$ cat config.mk
export PLATFORM = asap7
export DESIGN_NAME = sram_write_ctrl
export DESIGN_NICKNAME = d
export VERILOG_FILES = /design/src/rtl/sram_write_ctrl.sv
export SDC_FILE = /design/constraint.sdc
export NUM_CORES = 1
export LEC_CHECK = 0
export BUFFER_PORTS_ARGS = -buffer_cell BUFx2_ASAP7_75t_R
export CAP_MARGIN = 20
export CORE_MARGIN = 1.2
export CORE_UTILIZATION = 54
export CORNER = BC
export DETAILED_ROUTE_END_ITERATION = 12
export GPL_ROUTABILITY_DRIVEN = 0
export PLACE_DENSITY = 0.87
export SLEW_MARGIN = 20
export SYNTH_ARGS = -nofsm -noshare
export SYNTH_HDL_FRONTEND = slang
export SYNTH_SLANG_ARGS = --single-unit
$ cat constraint.sdc
# times in ps, capacitances in fF
create_clock -name wb_clk -period 390 [get_ports wb_clk]
set_input_delay 19.5 -clock wb_clk [delete_from_list [all_inputs] [get_ports wb_clk]]
set_output_delay 19.5 -clock wb_clk [all_outputs]
set_load 1 [all_outputs]
$ cat src/rtl/sram_write_ctrl.sv
// sram_write_ctrl
// Sink for the FIFO drain stage. Writes each strobed word into a single-port
// SRAM at base + word count, modulo 2**aw. It runs one capture window of
// `length` words, either one-shot or circular, and reports done, wrap and
// overflow status. All outputs are registered, so a strobe becomes an SRAM
// write exactly one cycle later.

module sram_write_ctrl #(
    parameter int dw = 32,
    parameter int aw = 10
) (
    input  logic          wb_clk,
    input  logic          wb_rst,
    input  logic          cmd_start,
    input  logic          cmd_abort,
    input  logic [aw-1:0] base_addr,
    input  logic [aw-1:0] length,
    input  logic          wrap_en,
    input  logic          data_valid,
    input  logic [dw-1:0] data_in,
    output logic          sram_ce,
    output logic          sram_we,
    output logic [aw-1:0] sram_addr,
    output logic [dw-1:0] sram_wdata,
    output logic          busy,
    output logic          done,
    output logic          wrap,
    output logic          overflow,
    output logic [aw-1:0] word_count
);

    typedef enum logic [1:0] {
        S_IDLE   = 2'd0,
        S_ACTIVE = 2'd1,
        S_DONE   = 2'd2
    } state_t;

    state_t        state_q, state_d;
    logic [aw-1:0] base_q, base_d;
    logic [aw-1:0] len_q, len_d;
    logic          wrap_mode_q, wrap_mode_d;
    logic [aw-1:0] count_d;
    logic [aw-1:0] addr_d;
    logic [dw-1:0] wdata_d;
    logic          we_d, done_d, wrap_d, ovf_d;
    logic [aw-1:0] last_idx;
    logic          arm;

    // Index of the final word of a pass; a zero length underflows to all-ones,
    // which is exactly the last index of a full 2**aw-word buffer.
    assign last_idx = len_q - aw'(1);

    // A start only arms from IDLE or DONE, and an abort in the same cycle wins.
    assign arm = cmd_start && !cmd_abort && (state_q != S_ACTIVE);

    assign busy = (state_q == S_ACTIVE);

    // Next-state, next-count and next-write decode.
    always_comb begin
        // NOTE: every target gets a default first so no path leaves a value
        // unassigned, which would otherwise infer a latch.
        state_d     = state_q;
        base_d      = base_q;
        len_d       = len_q;
        wrap_mode_d = wrap_mode_q;
        count_d     = word_count;
        ovf_d       = overflow;
        we_d        = 1'b0;
        addr_d      = sram_addr;
        wdata_d     = sram_wdata;
        done_d      = 1'b0;
        wrap_d      = 1'b0;

        if (arm) begin
            state_d     = S_ACTIVE;
            base_d      = base_addr;
            len_d       = length;
            wrap_mode_d = wrap_en;
            count_d     = '0;
            ovf_d       = 1'b0;
        end else begin
            case (state_q)
                S_IDLE: begin
                    // Strobes with no armed window are ignored.
                end
                S_ACTIVE: begin
                    if (cmd_abort) begin
                        // The strobe in an abort cycle is dropped; count is kept for readout.
                        state_d = S_IDLE;
                    end else if (data_valid) begin
                        we_d    = 1'b1;
                        addr_d  = base_q + word_count;
                        wdata_d = data_in;
                        if (word_count == last_idx) begin
                            if (wrap_mode_q) begin
                                count_d = '0;
                                wrap_d  = 1'b1;
                            end else begin
                                count_d = word_count + aw'(1);
                                done_d  = 1'b1;
                                state_d = S_DONE;
                            end
                        end else begin
                            count_d = word_count + aw'(1);
                        end
                    end
                end
                S_DONE: begin
                    if (cmd_abort) begin
                        state_d = S_IDLE;
                    end else if (data_valid) begin
                        ovf_d = 1'b1;
                    end
                end
                default: state_d = S_IDLE;
            endcase
        end
    end

    // State and output registers; reset clears everything, including the latched window.
    always_ff @(posedge wb_clk) begin
        // NOTE: non-blocking assignments here so every register samples the
        // pre-edge values regardless of statement order.
        if (wb_rst) begin
            state_q     <= S_IDLE;
            base_q      <= '0;
            len_q       <= '0;
            wrap_mode_q <= 1'b0;
            word_count  <= '0;
            overflow    <= 1'b0;
            sram_ce     <= 1'b0;
            sram_we     <= 1'b0;
            sram_addr   <= '0;
            sram_wdata  <= '0;
            done        <= 1'b0;
            wrap        <= 1'b0;
        end else begin
            state_q     <= state_d;
            base_q      <= base_d;
            len_q       <= len_d;
            wrap_mode_q <= wrap_mode_d;
            word_count  <= count_d;
            overflow    <= ovf_d;
            sram_ce     <= we_d;
            sram_we     <= we_d;
            sram_addr   <= addr_d;
            sram_wdata  <= wdata_d;
            done        <= done_d;
            wrap        <= wrap_d;
        end
    end

endmodule

-- After elaboration in Yosys (flattened, before gate mapping)
Cells that the tools add are included.
- add/sub/neg operators: 3
- equal/unequal tests: 13
- mux-type cells: 12
- bitwise operators: 6
- reductions and logical operators: 12
- operators by type and width (kind ; count):
    $mux 10 ; 2
    $add 10x1->10 const B ; 1
    $add 10x10->10 ; 1
    $eq 10x10->1 ; 1
    $mux 2 ; 5
    $reduce_and 5->1 ; 2
    $sub 10x1->10 const B ; 1
    $ne 3x3->1 const B ; 3
    $ne 4x3->1 const B ; 2
    $not 1->1 ; 6
    $pmux 2 s3 ; 1
    $reduce_and 3->1 ; 2
    $reduce_or 6->1 ; 1
    $mux 1 ; 4
    $ne 2x2->1 const B ; 2
    $ne 4x2->1 const B ; 1
    $reduce_and 4->1 ; 1
    $reduce_or 4->1 ; 1
    $ne 3x2->1 const B ; 1
    $eq 2x1->1 const B ; 1
    $eq 2x2->1 const B ; 1
    $logic_and 1x1->1 ; 2
    $logic_not 2->1 ; 1
    $ne 2x1->1 const B ; 1
    2 further kinds ; 2
- register bits: 79
- bits of input ports: 58
- word-level logic and storage cells: 58

-- Depth between registers and ports, before layout
Gate-level depths: netlist (run 1).
- depth in word-level cells: 7
- depth in mapped cells: 12
- mapped depth without buffers: 12

-- Worst setup path before layout (run 1)
Ideal clock, no wire load.
- path type: register to register
- start: register word_count[1]
- end: register sram_addr[9]
- library setup time: 15.2 ps
- data arrival time: 281.1 ps
- required time: 374.8 ps
- path slack: 93.7 ps
- cell stages (with the launch flop): 13
- buffers on the path: 0
- period minus slack after synthesis: 296.3 ps
- cell sequence: DFFHQNx1 -> INVx1 -> FAx1 -> AO21x1 -> AO22x1 -> INVx1 -> FAx1 -> MAJx2 -> MAJx2 -> MAJx2 -> MAJx2 -> XNOR2x2 -> OA211x2
- cells in the longest elaborated chain, start to end: 1
- ends and longest elaborated chain (element ; line ; text):
    start, declared ; 29 ; output logic [aw-1:0] word_count
    start signal, assigned ; 142 ; word_count <= count_d;
    $add 10x10->10 ; 92 ; addr_d = base_q + word_count;
    end signal, assigned ; 146 ; sram_addr <= addr_d;
    end, declared ; 23 ; output logic [aw-1:0] sram_addr,
No other way between the ends.
A chain may end at the register's enable or synchronous reset.

-- Worst setup path after layout (run 1)
Ends and elaborated chain as after synthesis.

==> impl_metrics.json, run 1 <==
{
  "synthArstFlopShare_pct": 0,
  "rsz0062_at_grt": "no",
  "path_class": "reg2reg",
  "die_area_um2": 158,
  "antenna_cells_inserted": 0,
  "p_total_w": 0.000638,
  "grt_pass1_vias": 4101,
  "clockBufferDepth": 2,
  "netlist_area_um2": 55.8,
  "die_y_um": 12.6,
  "dp_hpwl_um": 818,
  "routed.top_layer": "M5",
  "avgSynthCellArea_um2": 0.133,
  "rows": 37,
  "synth_top_flop_cell": "DFFHQNx1",
  "ctsResizeCount": 0,
  "routedWlPerCell_um": 1.80,
  "cpLargestDelayFamily": "adder cells",
  "finalClockSkew_ps": 4.04,
  "yosysSeqAreaShare_pct": 41.3,
  "wl_m3_um": 644,
  "p_leak_nw": 47.2,
  "grt_pass1_wl_mm": 1.95,
  "yosys.area.top_type": "DFFHQNx1",
  "fin_setup_tns_ps": 0,
  "hp-class": "in2reg",
  "fmax_mhz": 3210,
  "worstSetupEndpointType": "flip-flop",
  "wl_m2_um": 472,
  "clk_pin_slew_ps": 29,
  "cts_buffers": 9,
  "drtIter0Drc": 100,
  "grt_max_degree": 88,
  "setup_violations": 0,
  "syn_inst": 421,
  "htreeDepth": 3,
  "nets": 692,
  "cts_tree": "done",
  "path_cells": "INVx1 > FAx1 > AO21x1 > AO22x1 > INVx1 > FAx1 > MAJx2 > MAJx2 > MAJx2 > MAJx2 > XNOR2x2 > OA211x2",
  "report.final.slew_viol_count": 0,
  "io_buffers": 115,
  "power_density_mw_per_mm2": 8640,
  "synth_common_cells": "DFFHQNx1 (79), INVx1 (72), NAND2x1 (69)",
  "first_pass_iters": 4,
  "boundaryPins": 116,
  "peakVddDrop_mv": 3.61,
  "grt-ovfl-total": 0,
  "required_ps": 429,
  "min_period_ps": 311,
  "dieWidth_um": 12.6,
  "synth_most_common_cell": "DFFHQNx1",
  "status": "finished, final reports clean",
  "wl_mm": 1.28,
  "synthesis.nets": 482,
  "drc": 0,
  "routed_via_density": 6.32,
  "area_growth_pct": 32.3,
  "relSlewSlack_pct": 51.5,
  "post-route-period-util_pct": 79.8,
  "slowest_stage": "DFFHQNx1",
  "synth.area.top_cells": "DFFHQNx1 (41%), OA211x2 (14%), NAND2x1 (11%)",
  "arrival_ps": 350,
  "nFillCells": 471,
  "synth_top_area_share_pct": 41.3,
  "antenna_left": 0,
  "path_buf_inv": 2,
  "drv_cap": 0,
  "slowest_delay_ps": 52,
  "vias": 4485,
  "core_um2": 101,
  "worst_pin_slew_ps": 155,
  "start_kind": "flip-flop",
  "wl_m4_um": 107,
  "drive_gt1_share_pct": 58.2,
  "clock_sinks": 79,
  "grt_use_total_pct": 9.24,
  "synth_cell_types": 36,
  "ys_warn_count": 1,
  "root_buffer": "BUFx2",
  "start_util_pct": 55.3,
  "synth_seq_cells": 79,
  "hold_viol": 0,
  "worstSkewPairLatency_ps": 48,
  "cp_max_fo": 5,
  "cp_common_cell": "MAJx2"
}
-- flip-flops by register name, indices dropped and copies added, names as in the netlist --
signal	count
sram_addr	10
done	1
wrap_mode_q	1
word_count	10
len_q	10
base_q	10
sram_we	1
state_q	2
overflow	1
wrap	1
sram_wdata	32
-- tightest hold or removal path, cell delays in order --
cell	delay, ps
BUFx2	14
OR5x1	17
BUFx2	13
OAI21x1	5
-- worst paths after layout --
check	startpoint	to	slack, ps	cells past startpoint
max	word_count[1]	sram_addr[9]	79	12
min	cmd_abort	state_q[1]	6	4
max reg2reg	word_count[1]	sram_addr[9]	79	12
min reg2reg	overflow	overflow	47	2
-- layout make-up --
cell class | count | area, um^2 | area share, %
Clock buffer | 13 | 1.36 | 1.84
Clock inverter | 3 | 0.262 | 0.356
Inverter | 72 | 3.15 | 4.27
Multi-Input combinational cell | 240 | 27.1 | 36.7
Sequential cell | 79 | 23.0 | 31.2
Tap cell | 74 | 2.16 | 2.92
Timing Repair Buffer | 229 | 16.8 | 22.8
-- cell families after synthesis --
kind of cell	share of synthesized area (%)
and+or+nand+nor	20.0
xor gates and xnor gates	8.94
adders and majority gates	2.27
buffers and inverters	10.2
DFF	41.3
AOI/OAI and AO/OA	17.3
-- routing by layer --
metal  track usage (%)  vias up
M5                3.21        0
M4                3.19       69
M6                   0        0
M3                18.6      289
M7                   0        -
M2                20.0     2328
M1                   -     1799
-- cells in the final DEF, fill, tap and decap left out, drive strengths merged, types with 7 or more instances in the layout --
master	n
AND3	10
AND4	7
AO21	8
BUF	242
DFFHQN	79
INV	75
NAND2	69
OA211	65
XNOR2	21
XOR2	10
-- through the flow --
stage                     hold slack, ps  util, %  area [um^2]  setup slack, ps  std cells
after floorplan                     20.2        -         55.8             93.7        421
after global placement              36.7     63.5         64.1             89.0        583
after detailed placement            36.9     63.5         64.1             80.3        583
after CTS                        0.00889     71.4         72.0             79.6        685
after global routing                1.50     73.2         73.8             69.7        710
final                               5.63     73.2         73.8             78.9        710
-- where the power goes --
| part | switching, W | total, W | internal [W] |
|---|---|---|---|
| Combinational | 0.0000435 | 0.000114 | 0.0000705 |
| Sequential | 0.0000121 | 0.000329 | 0.000317 |
| Clock | 0.000111 | 0.000195 | 0.0000833 |
| Total | 0.000167 | 0.000638 | 0.000471 |
-- what timing repair did --
action | CTS | global route
setup buffers | 0 | 0
hold buffers | 86 | 25
endpoints found under the hold margin | 58 | 25
(Power assumes the default switching activity.)
==> inputs of run 2 (changes only) <==
==> constraint.sdc (replaced) <==
# times in ps, capacitances in fF
create_clock -name wb_clk -period 320 [get_ports wb_clk]
set_input_delay 16 -clock wb_clk [delete_from_list [all_inputs] [get_ports wb_clk]]
set_output_delay 16 -clock wb_clk [all_outputs]
set_load 1 [all_outputs]
==> run 2 against run 1 <==
Net effect: register-to-register slack worse by 53 ps; global-route usage up 0.50 points; final area about the same; combinational power up 23%; fmax up 5.6%; sequential share of layout area about the same; via count up 0.67%.
==> impl_metrics.json, run 2 (same netlist as run 1, synthesis figures left out) <==
{
  "drv_cap": 0,
  "finalClockSkew_ps": 3.88,
  "first_pass_iters": 4,
  "mostFrequentLayoutCell": "BUFx2",
  "grt_max_degree": 87,
  "dieWidth_um": 12.6,
  "p_int_w": 0.000554,
  "grt_pass1_wl_mm": 2.06,
  "routedWlPerCell_um": 1.76,
  "drive_gt1_share_pct": 58.3,
  "routed_via_density": 6.34,
  "die_area_um2": 158,
  "core_um2": 101,
  "rsz0062_at_grt": "no",
  "regMostFlops": "sram_wdata",
  "rows": 37,
  "grt_pass1_vias": 4427,
  "root_buffer": "BUFx2",
  "cts_tree": "done",
  "ctsResizeCount": 0,
  "hold_viol": 0,
  "drtIter0Drc": 80,
  "p_seq_share_pct": 54.0,
  "min_period_ps": 295,
  "required_ps": 358,
  "cp_max_fo": 3,
  "power_density_mw_per_mm2": 10100,
  "worstSkewPairLatency_ps": 47,
  "p_sw_w": 0.000188,
  "start_util_pct": 55.3,
  "path_class": "reg2reg",
  "clockPowerShare_pct": 27.2,
  "cts_buffers": 9,
  "fin_setup_tns_ps": 0,
  "drc": 0,
  "nets": 696,
  "arrival_ps": 332,
  "area_growth_pct": 32.3,
  "combPwrFrac_pct": 18.8,
  "start_kind": "flip-flop",
  "hp-class": "in2reg",
  "dp_hpwl_um": 807,
  "antenna_cells_inserted": 0,
  "clock_sinks": 79,
  "status": "finished, final reports clean",
  "post-route-period-util_pct": 92.0,
  "p_sw_share_pct": 25.4,
  "clockBufferDepth": 2,
  "die_y_um": 12.6,
  "grt-ovfl-total": 0,
  "peakVddDrop_mv": 3.53,
  "vias": 4515,
  "hold_slack_ps": 3.97,
  "report.final.slew_viol_count": 0,
  "wl_mm": 1.26,
  "final_cell_mix": "BUFx2 (238), DFFHQNx1 (79), INVx1 (72), NAND2x1 (69), OA211x2 (65)",
  "clk_pin_slew_ps": 26,
  "grt_use_total_pct": 9.74,
  "io_buffers": 115,
  "htreeDepth": 3,
  "fmax_mhz": 3400,
  "worst_pin_slew_ps": 140,
  "antenna_left": 0,
  "largest_register_ffs": 32,
  "p_leak_nw": 47.3,
  "worstSetupEndpointType": "flip-flop",
  "setup_violations": 0,
  "relSlewSlack_pct": 56.3,
  "cts_setup_buffers": 0,
  "boundaryPins": 116
}
run 2: routing by layer:
layer | wire (um) | vias to the layer above | GRT usage [%]
M3 | 626 | 278 | 19.8
M6 | 0 | 0 | 0
M2 | 462 | 2363 | 21.0
M1 | - | 1806 | -
M5 | 67 | 0 | 4.22
M7 | 0 | - | 0
M4 | 100 | 68 | 2.31
run 2: power by group through the flow:
stage           logic, W  registers [W]  clock network (W)
3_5_place_dp    0.000108       0.000415                  0
6_report        0.000140       0.000401           0.000202
2_1_floorplan  0.0000836       0.000413                  0
4_1_cts         0.000137       0.000400           0.000202
5_1_grt         0.000145       0.000402           0.000214
3_3_place_gp    0.000106       0.000415                  0
run 2: cell type report:
type	instances	area, um^2
fillers	442	27.1
multi-input cells	240	27.1
flip-flops and latches	79	23.0
repair buffers	233	17.1
inverters	72	3.15
well taps	74	2.16
clock buffers	14	1.27
run 2: repair_timing:
action                     CTS  global route
hold endpoints to repair    58             0
setup endpoints to repair    0             0
hold buffers               112             0
run 2: critical path: stages, from the launching register on:
cell      delay [ps]
DFFHQNx1          49
NOR2x1            14
FAx1              23
AO21x1            23
AO22x1            20
INVx1              9
FAx1              20
MAJx2             26
MAJx2             22
MAJx2             21
MAJx2             20
XNOR2x2           20
OA211x2           18
run 2: final timing paths:
kind / start / end / slack (ps) / depth (start not counted)
min reg2reg: wrap_mode_q / done / 46 / 1
max: base_q[0] / sram_addr[9] / 25 / 12
max reg2reg: base_q[0] / sram_addr[9] / 25 / 12
min: cmd_abort / state_q[1] / 4 / 4
run 2: through the flow:
stage	cells	power, W	setup slack (ps)	util [%]	area (um^2)
3_3_place_gp	586	0.000521	30.6	63.8	64.4
4_1_cts	712	0.000740	25.8	73.2	73.8
3_5_place_dp	586	0.000523	25.0	63.8	64.4
2_1_floorplan	421	0.000497	23.7	-	55.8
5_1_grt	712	0.000761	16.2	73.2	73.8
6_report	712	0.000742	25.5	73.2	73.8
==> inputs of run 3 (changes only) <==
--- a/config.mk
+++ b/config.mk
@@ -5,14 +5,14 @@
 export SDC_FILE = /design/constraint.sdc
 export NUM_CORES = 1
 export LEC_CHECK = 0
-export BUFFER_PORTS_ARGS = -buffer_cell BUFx2_ASAP7_75t_R
 export CAP_MARGIN = 20
 export CORE_MARGIN = 1.2
-export CORE_UTILIZATION = 54
+export CORE_UTILIZATION = 57
 export CORNER = BC
 export DETAILED_ROUTE_END_ITERATION = 12
+export DONT_BUFFER_PORTS = 1
 export GPL_ROUTABILITY_DRIVEN = 0
-export PLACE_DENSITY = 0.87
+export PLACE_DENSITY = 0.8
 export SLEW_MARGIN = 20
 export SYNTH_ARGS = -nofsm -noshare
 export SYNTH_HDL_FRONTEND = slang
==> run 3 against run 2 <==
Net effect: first-iteration DRC count up 11%; cell count is 8.0% lower; fmax is 0.50% higher; via count is 7.5% lower; clock-buffer cell count unchanged; critical path type unchanged; worst hold slack improved by 0.38 ps; register-to-register slack hardly changed; clock skew up 1.1 ps; critical path depth unchanged; die area fell by 4.3%; sequential cell count unchanged; combinational power down 8%.
==> impl_metrics.json, run 3 (same netlist as run 1, synthesis figures left out) <==
{
  "grt_pass1_wl_mm": 1.70,
  "holdPathEnd": "sram_we",
  "fmax_mhz": 3410,
  "routed_via_density": 6.38,
  "rsz0062_at_grt": "no",
  "nFillCells": 453,
  "slowest_stage": "DFFHQNx1",
  "dp_hpwl_um": 735,
  "relSlewSlack_pct": 44.4,
  "p_total_w": 0.000742,
  "r2r_cells": 12,
  "post-route-period-util_pct": 91.6,
  "rr_endpoint": "sram_addr[9]",
  "drv_cap": 0,
  "min_from": "wb_rst",
  "nets": 639,
  "cts_buffers": 9,
  "antenna_left": 0,
  "clk_pin_slew_ps": 28,
  "path_cells": "NOR2x1 > FAx1 > AO21x1 > AO22x1 > INVx1 > FAx1 > MAJx2 > MAJx2 > MAJx2 > MAJx2 > XNOR2x2 > OA211x2",
  "worstSkewPairLatency_ps": 48,
  "rr_startpoint": "base_q[0]",
  "grt_max_degree": 87,
  "power_density_mw_per_mm2": 10600,
  "worst_pin_slew_ps": 178,
  "slowest_delay_ps": 49,
  "p_leak_nw": 44.6,
  "dieWidth_um": 12.3,
  "regMostFlops": "sram_wdata",
  "drive_gt1_share_pct": 54.4,
  "mostFrequentLayoutCell": "BUFx2",
  "grt_use_total_pct": 8.72,
  "start_util_pct": 58.4,
  "core_um2": 95.5,
  "required_ps": 358,
  "cp_max_fo": 3,
  "finalClockSkew_ps": 5.01,
  "io_buffers": 0,
  "setup_violations": 0,
  "cpLargestDelayFamily": "adder cells",
  "die_y_um": 12.3,
  "first_pass_iters": 4,
  "clock_sinks": 79,
  "grt-ovfl-total": 0,
  "worstSetupEndpointType": "flip-flop",
  "die_area_um2": 151,
  "path_buf_inv": 1,
  "root_buffer": "BUFx2",
  "rrSetupSlack_ps": 27,
  "arrival_ps": 331,
  "peakVddDrop_mv": 3.77,
  "antenna_cells_inserted": 0,
  "start_kind": "flip-flop",
  "cts_tree": "done",
  "drtIter0Drc": 89,
  "path_class": "reg2reg",
  "area_growth_pct": 25.0,
  "htreeDepth": 3,
  "cp_common_cell": "MAJx2",
  "hp-class": "in2reg",
  "grt_pass1_vias": 3822,
  "rows": 36,
  "largest_register_ffs": 32,
  "wl_mm": 1.18,
  "fin_setup_tns_ps": 0,
  "crit_cells": 12,
  "drc": 0,
  "boundaryPins": 116,
  "clockBufferDepth": 2,
  "final_cell_mix": "BUFx2 (181), DFFHQNx1 (79), INVx1 (72), NAND2x1 (69), OA211x2 (65)",
  "report.final.slew_viol_count": 0,
  "status": "finished, final reports clean",
  "routedWlPerCell_um": 1.80,
  "vias": 4176,
  "whs_path_depth": 4,
  "hold_viol": 0,
  "min_period_ps": 293
}
## run 3: cell count changes in the layout (fill, tap and decap cells not counted)
cell   change
BUFx2     -57
INVx3      +2
## run 3: tightest hold or removal path, stage by stage
cell    delay (ps)
BUFx2           10
BUFx2           13
NOR2x1           7
BUFx2           17
## run 3: per-stage QoR
step / worst slack (ps) / cells / area, um^2 / hold WS [ps] / utilization [%]
after detailed placement: 27.1 / 469 / 55.9 / 20.8 / 58.5
final: 26.9 / 655 / 69.7 / 4.35 / 73.0
after floorplan: 23.7 / 421 / 55.8 / 16.7 / -
after global placement: 29.0 / 469 / 55.9 / 20.5 / 58.5
after global routing: 17.9 / 655 / 69.7 / 0.380 / 73.0
after CTS: 28.7 / 586 / 64.7 / -25.5 / 67.7
## run 3: cell type report
cell class	instances	area [um^2]	area share [%]
clock buffer	14	1.27	1.82
clock inverter	2	0.146	0.209
inverter	72	3.15	4.52
multi-input combinational	240	27.1	38.8
sequential	79	23.0	33.0
tap	72	2.10	3.01
timing repair buffer	176	13.0	18.6
## run 3: power breakdown
part	switching, W	internal, W
Combinational	0.0000501	0.0000791
Sequential	0.0000142	0.000386
Clock	0.000127	0.0000848
Total	0.000192	0.000550
## run 3: metal layers
metal | GRT usage, % | part of all wire [%] | wire (um)
M2 | 17.5 | 36 | 421
M3 | 17.7 | 50 | 591
M4 | 3.07 | 9.3 | 109
M5 | 4.32 | 4.7 | 55
M6 | 0 | 0 | 0
M7 | 0 | 0 | 0
## run 3: timing repair
item / 4_1_cts / 5_1_grt
endpoints found under the setup margin: 0 / 0
resized for setup: 0 / 0
endpoints found under the hold margin: 59 / 57
setup buffers: 0 / 0
hold buffers: 101 / 69
## run 3: worst max path at each step
stage | start | to
floorplan | word_count[1] | sram_addr[9]
global placement | word_count[1] | sram_addr[9]
detailed placement | word_count[1] | sram_addr[9]
CTS | word_count[1] | sram_addr[9]
global route | base_q[0] | sram_addr[9]
finish | base_q[0] | sram_addr[9]
